<file path="src/rtl/flopoco_fmt_pkg.sv">
// FloPoCo word format constants, field offsets and converter states.
// Shared by the integer-to-FloPoCo converter and its packer.
package flopoco_fmt_pkg;

    localparam logic [1:0] EXC_ZERO   = 2'b00;
    localparam logic [1:0] EXC_NORMAL = 2'b01;
    localparam logic [1:0] EXC_INF    = 2'b10;
    localparam logic [1:0] EXC_NAN    = 2'b11;

    function automatic int exc_lsb(input int we, input int wf);
        return we + wf + 1;
    endfunction

    function automatic int sign_pos(input int we, input int wf);
        return we + wf;
    endfunction

    function automatic int exp_lsb(input int wf);
        return wf;
    endfunction

    function automatic int bias(input int we);
        return (1 << (we - 1)) - 1;
    endfunction

    typedef enum logic [1:0] {
        IDLE,
        ABS,
        NORM,
        DONE
    } state_t;

endpackage

</file>
<file path="src/rtl/int_to_flopoco_if.sv">
// valid/ready bundle between integer source, converter and FP consumer.
// master drives integers in and takes results out; slave is the converter.
interface int_to_flopoco_if #(
    parameter int IW = 16,
    parameter int OW = 15
);
    logic          in_valid;
    logic          in_ready;
    logic [IW-1:0] in_data;
    logic          out_valid;
    logic          out_ready;
    logic [OW-1:0] out_data;

    modport master (
        output in_valid, in_data, out_ready,
        input  in_ready, out_valid, out_data
    );

    modport slave (
        input  in_valid, in_data, out_ready,
        output in_ready, out_valid, out_data
    );
endinterface

</file>
<file path="src/rtl/fp_round_pack.sv">
// Packs a normalised magnitude into a FloPoCo word.
// Define INT_TO_FLOPOCO_ROUND_NEAREST_EN for round-to-nearest-even.
module fp_round_pack
    import flopoco_fmt_pkg::*;
#(
    parameter int IW  = 16,
    parameter int WE  = 11,
    parameter int WF  = 1,
    parameter int LZW = $clog2(IW)
) (
    input  logic [IW-1:0]     mag,
    input  logic [LZW-1:0]    lz,
    input  logic              sign,
    output logic [WE+WF+2:0]  word
);
    localparam logic [WE-1:0] EXP_TOP = WE'(bias(WE) + IW - 1);

    logic [WE-1:0] exp_t;
    logic [WF-1:0] mant_t;

    assign exp_t  = EXP_TOP - WE'(lz);
    assign mant_t = mag[IW-2 -: WF];

`ifdef INT_TO_FLOPOCO_ROUND_NEAREST_EN
    // Mask of the bits below the guard position; empty when WF = IW-2.
    localparam logic [IW-1:0] SMASK =
        (IW'(1) << (IW - 2 - WF)) - IW'(1);

    logic          guard;
    logic          sticky;
    logic          inc;
    logic          carry;
    logic [WF-1:0] mant_r;
    logic [WE-1:0] exp_r;

    assign guard  = mag[IW-2-WF];
    assign sticky = |(mag & SMASK);
    assign inc    = guard & (sticky | mant_t[0]);
    assign {carry, mant_r} = {1'b0, mant_t} + {{WF{1'b0}}, inc};
    assign exp_r  = exp_t + WE'(carry);
    assign word   = {EXC_NORMAL, sign, exp_r, mant_r};
`else
    logic unused_bits;

    assign unused_bits = ^{mag[IW-1], mag[IW-2-WF:0]};
    assign word        = {EXC_NORMAL, sign, exp_t, mant_t};
`endif

endmodule

</file>
<file path="src/rtl/int_to_flopoco.sv">
// Iterative signed-integer to FloPoCo converter, one shift per cycle.
// Rounding mode selected by INT_TO_FLOPOCO_ROUND_NEAREST_EN.
module int_to_flopoco
    import flopoco_fmt_pkg::*;
#(
    parameter int IW = 16,
    parameter int WE = 11,
    parameter int WF = 1
) (
    input  logic clk,
    input  logic rst,
    int_to_flopoco_if.slave bus
);
    localparam int OW  = WE + WF + 3;
    localparam int LZW = $clog2(IW);

    state_t          state, state_n;
    logic [IW-1:0]   din, din_n;
    logic [IW-1:0]   mag, mag_n;
    logic [LZW-1:0]  lz, lz_n;
    logic            sign, sign_n;
    logic            ov, ov_n;
    logic [OW-1:0]   od, od_n;
    logic [OW-1:0]   packed_w;

    fp_round_pack #(
        .IW  (IW),
        .WE  (WE),
        .WF  (WF),
        .LZW (LZW)
    ) u_pack (
        .mag  (mag),
        .lz   (lz),
        .sign (sign),
        .word (packed_w)
    );

    always_ff @(posedge clk or posedge rst) begin
        if (rst) begin
            state <= IDLE;
            din   <= '0;
            mag   <= '0;
            lz    <= '0;
            sign  <= 1'b0;
            ov    <= 1'b0;
            od    <= '0;
        end else begin
            state <= state_n;
            din   <= din_n;
            mag   <= mag_n;
            lz    <= lz_n;
            sign  <= sign_n;
            ov    <= ov_n;
            od    <= od_n;
        end
    end

    always_comb begin
        state_n = state;
        din_n   = din;
        mag_n   = mag;
        lz_n    = lz;
        sign_n  = sign;
        ov_n    = ov;
        od_n    = od;
        unique case (state)
            IDLE: begin
                if (bus.in_valid) begin
                    din_n   = bus.in_data;
                    state_n = ABS;
                end
            end
            ABS: begin
                // Negating -2^(IW-1) wraps to 2^(IW-1): exact unsigned.
                sign_n = din[IW-1];
                mag_n  = din[IW-1] ? (IW'(0) - din) : din;
                lz_n   = '0;
                if (din == '0) begin
                    od_n    = '0;
                    ov_n    = 1'b1;
                    state_n = DONE;
                end else begin
                    state_n = NORM;
                end
            end
            NORM: begin
                if (!mag[IW-1]) begin
                    mag_n = mag << 1;
                    lz_n  = lz + LZW'(1);
                end else begin
                    od_n    = packed_w;
                    ov_n    = 1'b1;
                    state_n = DONE;
                end
            end
            DONE: begin
                if (bus.out_ready) begin
                    ov_n    = 1'b0;
                    state_n = IDLE;
                end
            end
            default: state_n = IDLE;
        endcase
    end

    assign bus.in_ready  = (state == IDLE);
    assign bus.out_valid = ov;
    assign bus.out_data  = od;

endmodule

</file>
<file path="src/flat_wrapper.sv">
// flat-port wrapper written by rule: the top's interface ports become plain ports
module int_to_flopoco_flat import flopoco_fmt_pkg::*;
#(
    parameter int IW = 16,
    parameter int WE = 11,
    parameter int WF = 1
)
  (clk, rst, bus_in_valid, bus_in_data, bus_out_ready, bus_in_ready, bus_out_valid, bus_out_data);
  int_to_flopoco_if #(.IW(IW), .OW((WE + WF + 3))) bus_i ();
  input  logic clk;
  input  logic rst;
  input wire logic [$bits(bus_i.in_valid)-1:0] bus_in_valid;
  input wire logic [$bits(bus_i.in_data)-1:0] bus_in_data;
  input wire logic [$bits(bus_i.out_ready)-1:0] bus_out_ready;
  output wire logic [$bits(bus_i.in_ready)-1:0] bus_in_ready;
  output wire logic [$bits(bus_i.out_valid)-1:0] bus_out_valid;
  output wire logic [$bits(bus_i.out_data)-1:0] bus_out_data;
  assign bus_i.in_valid = bus_in_valid;
  assign bus_i.in_data = bus_in_data;
  assign bus_i.out_ready = bus_out_ready;
  assign bus_in_ready = bus_i.in_ready;
  assign bus_out_valid = bus_i.out_valid;
  assign bus_out_data = bus_i.out_data;
  int_to_flopoco #(.IW(IW), .WE(WE), .WF(WF)) u_core (.clk(clk), .rst(rst), .bus(bus_i));
endmodule
</file>
<file path="config.mk">
export PLATFORM = asap7
export DESIGN_NAME = int_to_flopoco_flat
export DESIGN_NICKNAME = d
export VERILOG_FILES = /design/src/rtl/flopoco_fmt_pkg.sv /design/src/rtl/int_to_flopoco_if.sv /design/src/rtl/fp_round_pack.sv /design/src/rtl/int_to_flopoco.sv /design/src/flat_wrapper.sv
export SDC_FILE = /design/constraint.sdc
export NUM_CORES = 1
export LEC_CHECK = 0
export BUFFER_PORTS_ARGS = -buffer_cell BUFx3_ASAP7_75t_R
export CAP_MARGIN = 20
export CELL_PAD_IN_SITES_DETAIL_PLACEMENT = 0
export CELL_PAD_IN_SITES_GLOBAL_PLACEMENT = 1
export CORE_AREA = 1 1 11.2 11.4
export CORNER = BC
export DETAILED_ROUTE_END_ITERATION = 10
export DIE_AREA = 0 0 12.2 12.4
export GPL_TIMING_DRIVEN = 0
export MAX_ROUTING_LAYER = M5
export PLACE_DENSITY_LB_ADDON = 0.05
export SLEW_MARGIN = 20
export SYNTH_ARGS = -nofsm -noshare
export SYNTH_HDL_FRONTEND = slang
export SYNTH_HIERARCHICAL = 1
export SYNTH_MINIMUM_KEEP_SIZE = 0
export SYNTH_SLANG_ARGS = --single-unit
</file>
<file path="constraint.sdc">
# times in ps, capacitances in fF
create_clock -name clk -period 200 [get_ports clk]
set_input_delay 10 -clock clk [delete_from_list [all_inputs] [get_ports clk]]
set_output_delay 10 -clock clk [all_outputs]
set_load 2 [all_outputs]
</file>
== Yosys cells after proc, flatten, opt, wreduce, memory -nomap -nowiden ==
Cells that the tools add are included.
Word-level totals
  output and inout bits: 17
  ROM bits: 0
  logic and storage cells: 45
  memories: 0
  bits of input ports: 20
  flip-flop bits (word level): 55
  RAM bits: 0
  bits in latches: 0
Cells by class
  multipliers: 0
  div/mod/pow operators: 0
  bitwise logic cells: 0
  muxes and demuxes: 17
  shifts and indexed selects: 0
  add/subtract/negate cells: 3
  reduce and logical (&&, ||, !) cells: 9
  equal/unequal tests: 8
  magnitude comparators: 0
Operators by type and width (count)
  $mux 16: 2
  $pmux 16 s2: 1
  $mux 15: 2
  $pmux 15 s2: 1
  $logic_not 16->1: 1
  $sub 1x16->16 const A: 1
  $sub 11x4->11 const A: 1
  $pmux 2 s4: 1
  $pmux 4 s2: 1
  $mux 2: 3
  $ne 2x2->1 const B: 3
  $reduce_and 3->1: 2
  $add 4x1->4 const B: 1
  $eq 2x2->1 const B: 2
  $mux 1: 4
  $mux 4: 1
  $ne 2x1->1 const B: 2
  $reduce_and 2->1: 2
  $reduce_and 4->1: 1
  $pmux 1 s3: 1
  $reduce_bool 3->1: 1
  $eq 2x1->1 const B: 1
  $logic_not 2->1: 1
  $reduce_bool 2->1: 1

== Longest topological paths before layout ==
Gate-level depths: netlist of the first run.
  depth in word-level cells: 3
  depth in mapped cells: 7
  depth with buffers taken out: 5

== Cells and area by module ==
Netlist of the first run, hierarchy kept.
By module, submodules not included
  int_to_flopoco: area an instance 41.947 sq um, times used 1, seq. area each 20.849 sq um, cells each 284
  fp_round_pack: area an instance 1.677 sq um, times used 1, seq. area each 0.000 sq um, cells each 19

== Worst setup path after synthesis of the first run ==
Ideal clock, no wire load.
  kind: register -> register
  start point: register u_core.din[4]
  end point: register u_core.od[10], in the netlist u_core/bus.out_data[10]
  stages on the path, launching flop included: 7
  period minus slack after synthesis: 197.2 ps
  setup time: 5.7 ps
  data required time: 194.3 ps
  path slack: 2.8 ps
  path buffers: 1
  arrival time: 191.4 ps
  cell sequence: DFFASRHQNx1 > AND4x2 > AND3x1 > AND4x1 > OAI21x1 > BUFx6f > AO32x1
Between the ends
  word-level cells in the longest chain between the ends: 3
RTL lines
  start, declared: line int_to_flopoco.sv:18  | logic [IW-1:0] din, din_n;
  start signal, assigned: line int_to_flopoco.sv:49  | din <= din_n;
  $logic_not 16->1: line int_to_flopoco.sv:78  | if (din == '0) begin
  $ne 2x1->1 (no line)
  $reduce_and 3->1 (no line)
  end signal, assigned: line int_to_flopoco.sv:54  | od <= od_n;
  end, declared: line int_to_flopoco.sv:23  | logic [OW-1:0] od, od_n;
Every way passes these cells.
A chain may end at the register's enable or synchronous reset.

== Worst setup path after layout of the first run ==
  start point: register u_core.state[0]
  end point: register u_core.od[12], in the netlist u_core/bus.out_data[12]
Between the ends
  word-level cells in the longest chain between the ends: 3
  elaborated cells between the ends (all ways): 7
  those cells by class: eq/ne (4); mux (1); reduce/logical (2)
RTL lines
  start, declared: line int_to_flopoco.sv:17  | state_t state, state_n;
  start signal, assigned: line int_to_flopoco.sv:48  | state <= state_n;
  $eq 2x2->1 or $eq 2x1->1 (tied branches): line int_to_flopoco.sv:66  | unique case (state)
  $ne 2x1->1 (no line) or $reduce_bool 2->1 (tied branches)
  $reduce_and 3->1 (no line)
Several ways; a longest one is shown, not always the timed one.

==> results of run 1 <==
[state kept, by name, summed over array words and instances (netlist names)]
register	flops
u_core/din	16
u_core/mag	16
u_core/bus.out_data	15
u_core/lz	4
u_core/state	2
u_core/bus.out_valid	1
u_core/sign	1
[path summary, 6_finish.rpt]
kind / from / endpoint / cells after the start
worst min register to register: u_core/mag[11]$_DFFE_PP0P_ / u_core/mag[12]$_DFFE_PP0P_ / 1
min in group asynchronous: rst / u_core/din[3]$_DFFE_PP0P_ / 5
worst max-delay path: u_core/state[0]$_DFFE_PP0P_ / u_core/bus.out_data[12]$_DFFE_PP0P_ / 7
worst min-delay path: bus_out_ready / u_core/state[0]$_DFFE_PP0P_ / 5
worst max register to register: u_core/state[0]$_DFFE_PP0P_ / u_core/bus.out_data[12]$_DFFE_PP0P_ / 7
max in group asynchronous: rst / u_core/bus.out_data[3]$_DFFE_PP0P_ / 6
[what timing repair did]
item / 4_1_cts / 5_1_grt
gates resized for setup: 3 / 2
hold buffers: 47 / 10
hold endpoints to repair: 41 / 10
setup buffers: 7 / 7
gates cloned: 0 / 1
endpoints found under the setup margin: 26 / 22
pin swaps: 0 / 1
[power by group]
group	internal (W)	switching (W)
clock network	0.0000406	0.000119
logic	0.0000282	0.0000264
registers	0.000262	0
total	0.000331	0.000146
[routing by layer]
metal	up-vias	global-route usage (%)	routed length, um
M1	1284	-	-
M6	0	-	0
M3	81	15.1	422
M2	1772	14.5	317
M5	0	2.02	21
M7	-	-	0
M4	21	2.05	39
[area by class of cell]
class,instances,share of cell area [%]
inverter,40,3.12
timing repair buffer,109,15.6
buffer,27,3.75
tap,76,3.85
tie,57,4.33
sequential,55,36.2
multi-input combinational,174,32.3
clock buffer,6,0.760
[per-stage QoR]
step | TNS [ps] | utilization, % | setup WS [ps]
global route | -85.8 | 55.2 | -7.33
global placement | -155 | 49.1 | -15.1
finish | -0.383 | 55.2 | -0.336
CTS | -0.771 | 53.9 | -0.771
detailed placement | -167 | 49.5 | -15.7
floorplan | 0 | - | 2.84
[worst reg2reg max path, stage by stage, from the launching register on]
cell and delay, ps:
DFFASRHQNx1 44, BUFx3 21, INVx2 14, AND2x2 29
AND4x1 33, OAI21x1 15, BUFx3 20, AO32x1 22
==> metrics.cfg, run 1 <==
[outcome]
status=finished, violations left
violations=setup timing

[placement]
place.gp.congestion=0.541
port_buffers=36
place_area_um2=51.5
dp.cells=466
hpwlAfterDp_um=581

[clock_tree]
cts.clk_slew.worst_paths_ps=32
clock-sinks=55
clockRootBuffer=BUFx2
clkLatencyLatePin_ps=43
cts_buffers=5
htreeDepth=2
cts_tree=built
clockBufferDepth=2

[timing]
hold_viol_final=0
fin_hold_ws_ps=6.71
max_clock_freq_ghz=4.99
period_needed_ps=200
slew_violations=0
finClkSkew_ps=4.67
worst_slack_ps=-0.336
rsz0062_at_grt=true
tightest_slew_ps=67.2
fin_crit_sh_pct=100
setup_viol=2
maxSlewHeadroom_pct=79.0

[setup_path]
crit_type=register to register
max_stage_delay_ps=44
cp_data_arrival_time_ps=240
critical_path.endpoint_type=register
path_buf_inv=3
worstPathMaxFanout=10
rrSetupSlack_ps=-0.3
crit_path_frequent_cell=BUFx3
worst_ep_required_time_ps=240
cp_top_family=simple AND/OR/NAND/NOR gates
crit_path_start_kind=register
path_cells=BUFx3 -> INVx2 -> AND2x2 -> AND4x1 -> OAI21x1 -> BUFx3 -> AO32x1
crit_slowest_cell=DFFASRHQNx1

[route]
vias=3158
dr.pass1.iters=4
drt-initial-drc-count=64
drt-total-wl_um=800
antenna_left=0
wl_per_cell_um=1.47
drc_errors=0
routed_via_density=5.81

[pwr]
finalPower_w=0.000476
vdd_drop_max_mv=3.25
p_leak_nw=34.6
power_density_nw_per_um2=8280

[cells_and_area]
layout_common_cells=BUFx2 (85), TIEHIx1 (56), DFFASRHQNx1 (55), BUFx3 (53), INVx1 (37)
register_area_um2=20.8
final_cell_area_um2=57.5
drive_above_1_share_pct=43.6
nets=489
antennaDiodeCount=0
final_common_cell=BUFx2
multi_input_area_um2=18.6
finalNonFillerCells=544
nFillCells=572
areaGrowthSynthToFinish_pct=32.5

[logic_synthesis]
syn_inst=299
avgSynthCellArea_um2=0.145
ys.warnings.count=34
syn_area_um2=43.4

[floorplan]
row_count=38
io_pins=37
start_util_pct=41.7
dieArea_um2=151
core_area_um2=104
dieWidth_um=12.2
die_h_um=12.4

[hold_path]
hp-class=input pin to register

[global_routing]
grt_pass1_vias=3079
grt_max_degree=34
grt_usage_pct=9.02
grt_remaining_overflow=0
grt_pass1_wl_um=1370

[run]
timing.max_cap.violations=0

Power figures use the tool's default switching activity.
==> run 2: changes to the inputs <==
--- a/config.mk
+++ b/config.mk
@@ -16,6 +16,7 @@
 export GPL_TIMING_DRIVEN = 0
 export MAX_ROUTING_LAYER = M5
 export PLACE_DENSITY_LB_ADDON = 0.05
+export SKIP_LAST_GASP = 1
 export SLEW_MARGIN = 20
 export SYNTH_ARGS = -nofsm -noshare
 export SYNTH_HDL_FRONTEND = slang
==> metrics.cfg, run 2 (synthesized netlist as in run 1, its figures left out) <==
[timing]
max_clock_freq_ghz=4.93  ; -1.3%
setup_viol=5  ; +3
worst_slack_ps=-2.96  ; -2.62 ps
maxSlewHeadroom_pct=79.0  ; about the same
rsz0062_at_grt=true
tightest_slew_ps=67.2  ; +0.00763 ps
period_needed_ps=203  ; +2.62 ps
fin_hold_ws_ps=6.72  ; +0.0102 ps
finClkSkew_ps=4.48  ; -0.190 ps
fin_crit_sh_pct=101  ; +1.3 points
slew_violations=0  ; unchanged
hold_viol_final=0  ; unchanged

[clock_tree]
cts_tree=built
clockBufferDepth=2  ; unchanged
htreeDepth=2  ; unchanged
clkLatencyLatePin_ps=43  ; about the same
cts_buffers=5  ; unchanged
clockRootBuffer=BUFx2
cts.clk_slew.worst_paths_ps=32  ; about the same
clock-sinks=55  ; unchanged

[setup_path]
path_cells=BUFx6f -> AND4x1 -> AND3x1 -> AND4x1 -> OAI21x1 -> BUFx3 -> AO32x1
worstRegToRegCells=7  ; unchanged
r2r-end=u_core/bus.out_data[12]$_DFFE_PP0P_
crit_slowest_cell=DFFASRHQNx1
cp_top_family=simple AND/OR/NAND/NOR gates
crit_path_start_kind=register
worst-path-stages=7  ; unchanged
cp_data_arrival_time_ps=243  ; +3 ps
worstSetupStartpoint=u_core/din[0]$_DFFE_PP0P_
crit_type=register to register
worstPathMaxFanout=6  ; -4
path_buf_inv=2  ; -1
worst_ep_required_time_ps=240  ; about the same
crit_path_frequent_cell=AND4x1
rrSetupSlack_ps=-3  ; -3 ps
critical_path.endpoint_type=register
r2r-start=u_core/din[0]$_DFFE_PP0P_
max_stage_delay_ps=47  ; +3 ps

[route]
drt-total-wl_um=801  ; +0.13%
drt-initial-drc-count=64  ; unchanged
drc_errors=0  ; unchanged
wl_per_cell_um=1.47  ; -0.24%
antenna_left=0  ; unchanged
dr.pass1.iters=4  ; unchanged
routed_via_density=5.88  ; +1.2%
vias=3209  ; +1.6%

[global_routing]
grtUsagem4_pct=2.05  ; unchanged
use_m3_pct=15.1  ; unchanged
grt_usage_pct=9.01  ; about the same
grt_pass1_wl_um=1370  ; about the same
grt_pass1_vias=3079  ; unchanged
grt_remaining_overflow=0  ; unchanged
grt_max_degree=34  ; unchanged
busiest_layer=M3
grtUsagem2_pct=14.4  ; -0.025 points

[cells_and_area]
layout_common_cells=BUFx2 (85), TIEHIx1 (56), DFFASRHQNx1 (55), BUFx3 (54), INVx1 (37)
fin_util_pct=55.5  ; +0.22 points
areaGrowthSynthToFinish_pct=33.0
final_common_cell=BUFx2
nFillCells=573  ; +0.17%
antennaDiodeCount=0  ; unchanged
finalNonFillerCells=546  ; +0.37%
drive_above_1_share_pct=43.8  ; +0.24 points
nets=491  ; +0.41%

[pwr]
p_comb_share_pct=11.4  ; about the same
p_leak_nw=35.0  ; +0.90%
vdd_drop_max_mv=3.26  ; +0.23%
switching_share_pct=30.6  ; +0.073 points
p_seq_share_pct=55.0  ; about the same
power_switching_w=0.000146  ; +0.34%
power_density_nw_per_um2=8260  ; -0.30%
clkPwrFrac_pct=33.6  ; about the same
intPower_w=0.000331  ; about the same

[floorplan]
dieWidth_um=12.2  ; unchanged
io_pins=37  ; unchanged
dieArea_um2=151  ; unchanged
core_area_um2=104  ; unchanged
row_count=38  ; unchanged
start_util_pct=41.7  ; unchanged
die_h_um=12.4  ; unchanged

[hold_path]
hold_path_end=u_core/state[0]$_DFFE_PP0P_
min_from=bus_out_ready
hp-class=input pin to register
holdPathStages=5  ; unchanged

[outcome]
status=finished, violations left
violations=setup timing

[placement]
hpwlAfterDp_um=581  ; unchanged
port_buffers=36  ; unchanged
dp.cells=466  ; unchanged
place.gp.congestion=0.541  ; unchanged

[run]
timing.max_cap.violations=0  ; unchanged

run 2: worst min-delay path, delay by kind of cell:
kind,cells,cell delay (ps)
buffers and inverters,2,22
AOI/OAI and AO/OA,3,32
run 2: how the worst max path moves through the flow:
stage | to | slack (ps)
finish | u_core/bus.out_data[12]$_DFFE_PP0P_ | -3
global route | u_core/bus.out_data[14]$_DFFE_PP0P_ | -9
CTS | u_core/mag[10]$_DFFE_PP0P_ | -2
detailed placement | u_core/bus.out_data[8]$_DFFE_PP0P_ | -16
global placement | u_core/bus.out_data[8]$_DFFE_PP0P_ | -15
floorplan | u_core/bus.out_data[10]$_DFFE_PP0P_ | 3
run 2: stage by stage:
step / setup TNS (ps) / area (um^2) / worst slack, ps / total power (W)
after floorplan: 0 / 45.8 / 2.84 / 0.000289
after global placement: -155 / 51.2 / -15.1 / 0.000302
after detailed placement: -167 / 51.5 / -15.7 / 0.000304
after CTS: -2.54 / 56.1 / -2.01 / 0.000478
after global routing: -113 / 57.8 / -9.33 / 0.000495
final: -13.3 / 57.8 / -2.96 / 0.000477
run 2: per-layer routing:
metal	routed length, um	part of all wire [%]	up-vias
M2	318	40	1807
M5	21	2.6	0
M3	420	52	91
M7	0	0	-
M4	40	5.0	23
M6	0	0	0
M1	-	-	1288
run 2: timing repair:
action | 4_1_cts | 5_1_grt
cloned | 0 | 1
endpoints found under the hold margin | 41 | 10
hold buffers | 47 | 10
pin swaps | 0 | 3
setup endpoints to repair | 26 | 22
gates resized for setup | 2 | 4
setup buffers | 7 | 9
run 2: final cells by class:
type	count	area [um^2]	area share [%]
Clock buffer	6	0.437	0.757
Inverter	40	1.79	3.10
Buffer	27	2.22	3.84
Multi-Input combinational cell	174	18.6	32.2
Sequential cell	55	20.8	36.1
Tie cell	57	2.49	4.31
Tap cell	76	2.22	3.84
Timing Repair Buffer	111	9.17	15.9
run 2: power by group through the flow:
stage | combinational [W] | clock [W] | sequential, W
finish | 0.0000546 | 0.000160 | 0.000262
global route | 0.0000580 | 0.000175 | 0.000262
CTS | 0.0000501 | 0.000166 | 0.000262
detailed placement | 0.0000335 | 0 | 0.000271
global placement | 0.0000305 | 0 | 0.000272
floorplan | 0.0000171 | 0 | 0.000272
==> run 3: changes to the inputs <==
--- a/config.mk
+++ b/config.mk
@@ -9,10 +9,10 @@
 export CAP_MARGIN = 20
 export CELL_PAD_IN_SITES_DETAIL_PLACEMENT = 0
 export CELL_PAD_IN_SITES_GLOBAL_PLACEMENT = 1
-export CORE_AREA = 1 1 11.2 11.4
+export CORE_AREA = 1 1 10.6 10.8
 export CORNER = BC
 export DETAILED_ROUTE_END_ITERATION = 10
-export DIE_AREA = 0 0 12.2 12.4
+export DIE_AREA = 0 0 11.6 11.8
 export GPL_TIMING_DRIVEN = 0
 export MAX_ROUTING_LAYER = M5
 export PLACE_DENSITY_LB_ADDON = 0.05
@@ -20,6 +20,4 @@
 export SLEW_MARGIN = 20
 export SYNTH_ARGS = -nofsm -noshare
 export SYNTH_HDL_FRONTEND = slang
-export SYNTH_HIERARCHICAL = 1
-export SYNTH_MINIMUM_KEEP_SIZE = 0
 export SYNTH_SLANG_ARGS = --single-unit
==> metrics.cfg, run 3 <==
[outcome]
status=finished, violations left
violations=hold timing

[route]
drt-initial-drc-count=90  ; +41%
drc_errors=0  ; unchanged
antenna_left=0  ; unchanged
vias=2786  ; -13%
routed_via_density=6.04  ; +2.8%
dr.pass1.iters=4  ; unchanged
drt-total-wl_um=739  ; -7.7%
wl_per_cell_um=1.60  ; +9.3%

[logic_synthesis]
syn_area_um2=38.2  ; -12%
async_reset_ff_share_pct=100
syn_inst=251  ; -16%
synth_area_leaders=DFFASRHQNx1 (49%), AO21x1 (6.9%), OA21x2 (5.9%)
synth.top_cells.by_count=DFFASRHQNx1 (49), AO21x1 (30), INVx1 (24)
synth_xor_area_share_pct=5.04
ys_types=32
synth_flop_cell=DFFASRHQNx1
synth_seq_cells=49
synth_comb_area_leader=compound AO/OA/AOI/OAI gates
synth_top_area_share_pct=48.7
yosysMostFrequentCell=DFFASRHQNx1
avgSynthCellArea_um2=0.152  ; +4.7%
ys.warnings.count=1  ; -97%
ys_seq_area_share_pct=48.7
yosys.area_share.simple_pct=14.9
yosysTopAreaCell=DFFASRHQNx1
synth_compound_area_share_pct=24.5
synth_fa_ha_area_share_pct=0

[timing]
hold_viol_final=1  ; +1
setup_viol=0  ; -5
finClkSkew_ps=3.86  ; -0.614 ps
rsz0062_at_grt=false
fin_hold_ws_ps=-0.530  ; -7.25 ps
max_clock_freq_ghz=5.06  ; +2.8%
worst_slack_ps=2.49  ; +5.45 ps
slew_violations=0  ; unchanged
fin_crit_sh_pct=98.8  ; -2.7 points
maxSlewHeadroom_pct=50.2  ; -29 points
period_needed_ps=198  ; -5.45 ps
tightest_slew_ps=160  ; +92.3 ps

[clock_tree]
cts.clk_slew.worst_paths_ps=30  ; -2 ps
cts_tree=built
clockBufferDepth=2  ; unchanged
htreeDepth=2  ; unchanged
cts_buffers=5  ; unchanged
clkLatencyLatePin_ps=41  ; -2 ps
clockRootBuffer=BUFx2
clock-sinks=49  ; -11%

[cells_and_area]
final_common_cell=BUFx2
nets=410  ; -16%
register_area_um2=18.6  ; -11%
nFillCells=521  ; -9.1%
areaGrowthSynthToFinish_pct=31.3
antennaDiodeCount=0  ; unchanged
multi_input_area_um2=17.2  ; -7.5%
finalNonFillerCells=461  ; -16%
drive_above_1_share_pct=42.7  ; -1.2 points
layout_common_cells=BUFx2 (57), BUFx3 (52), DFFASRHQNx1 (49), TIEHIx1 (49), AO21x1 (30)

[placement]
port_buffers=35  ; -2.8%
place.gp.congestion=0.566  ; +4.5%
hpwlAfterDp_um=523  ; -10%
dp.cells=406  ; -13%
place_ws_ps=-19.8  ; -4.04 ps

[pwr]
power_density_nw_per_um2=44700  ; +440%
p_leak_nw=24.7  ; -29%
vdd_drop_max_mv=11.5  ; +250%

[floorplan]
dieArea_um2=137  ; -9.5%
start_util_pct=41.1  ; -0.63 points
io_pins=37  ; unchanged
dieWidth_um=11.6  ; -4.9%
die_h_um=11.8  ; -4.8%
core_area_um2=92.9  ; -11%
row_count=36  ; -5.3%

[setup_path]
worstSetupStartpoint=u_core.din[0]$_DFFE_PP0P_
rrSetupSlack_ps=2  ; +5 ps
r2r-end=u_core.bus.out_valid$_DFFE_PP0P_
crit_path_start_kind=register
cp_data_arrival_time_ps=228  ; -16 ps
worst_ep_required_time_ps=230  ; -10 ps
crit_type=register to register
worstRegToRegCells=5  ; -2
r2r-start=u_core.din[0]$_DFFE_PP0P_
critical_path.endpoint_type=register
worstPathMaxFanout=5  ; -1

[global_routing]
grt_max_degree=50  ; +47%
grt_remaining_overflow=0  ; unchanged
grt_pass1_vias=2615  ; -15%
grt_pass1_wl_um=1240  ; -9.4%
grt_usage_pct=9.24  ; +0.23 points

[hold_path]
hp-class=input pin to async pin

[run]
timing.max_cap.violations=0  ; unchanged

## run 3: logic make-up after synthesis
logic type	Yosys count
AND/OR/NAND/NOR	58
buffers and inverters	44
AO/OA/AOI/OAI	86
flip-flops	49
XOR/XNOR	12
other	2
## run 3: area by class of cell
class | instances | share of cell area [%]
flip-flops and latches | 49 | 37.1
multi-input cells | 156 | 34.3
repair buffers | 86 | 13.9
tie cells | 50 | 4.36
well taps | 72 | 4.19
plain buffers | 18 | 2.71
inverters | 24 | 2.21
clock buffers | 6 | 1.19
## run 3: worst max-delay path, stage by stage, from the launching register on
cell and delay, ps:
DFFASRHQNx1 50, AND4x2 33, AND5x2 31, AND4x2 37, OR3x4 20, AND2x4 13
## run 3: how the worst max path moves through the flow
stage	end	slack, ps	depth (start not counted)
after floorplan	u_core.bus.out_valid$_DFFE_PP0P_	-4	5
after global placement	u_core.bus.out_valid$_DFFE_PP0P_	-20	5
after detailed placement	u_core.bus.out_valid$_DFFE_PP0P_	-20	5
after CTS	u_core.bus.out_valid$_DFFE_PP0P_	-0.4	5
after global routing	u_core.mag[2]$_DFFE_PP0P_	0.05	7
final	u_core.bus.out_valid$_DFFE_PP0P_	2	5
## run 3: routing by layer
layer	global-route usage, %	share of wire (%)	wire [um]	vias up
M7	-	0	0	-
M6	-	0	0	0
M5	1.81	2.2	16	0
M4	1.83	6.1	45	15
M3	15.6	51	379	97
M2	15.2	40	297	1583
M1	-	-	-	1091
## run 3: repair_timing
item	CTS	global route
hold buffers	37	0
gates resized for setup	3	4
hold endpoints to repair	18	0
setup buffers	9	5
pin swaps	2	0
gates cloned	0	0
endpoints found under the setup margin	22	30
## run 3: through the flow
step	TNS, ps	util (%)	total power (W)	cell area [um^2]
after floorplan	-4.12	-	0.00177	40.3
after global placement	-188	49.0	0.00197	45.5
after detailed placement	-185	49.0	0.00198	45.5
after CTS	-0.446	53.4	0.00222	49.6
after global routing	0	53.9	0.00233	50.1
final	0	53.9	0.00224	50.1
## run 3: power by group
group          switching [W]  internal, W  leakage [nW]
Sequential          0.000129     0.000626          5.81
Clock               0.000113    0.0000683         0.446
Combinational       0.000596     0.000708          18.5
Total               0.000838      0.00140          24.7
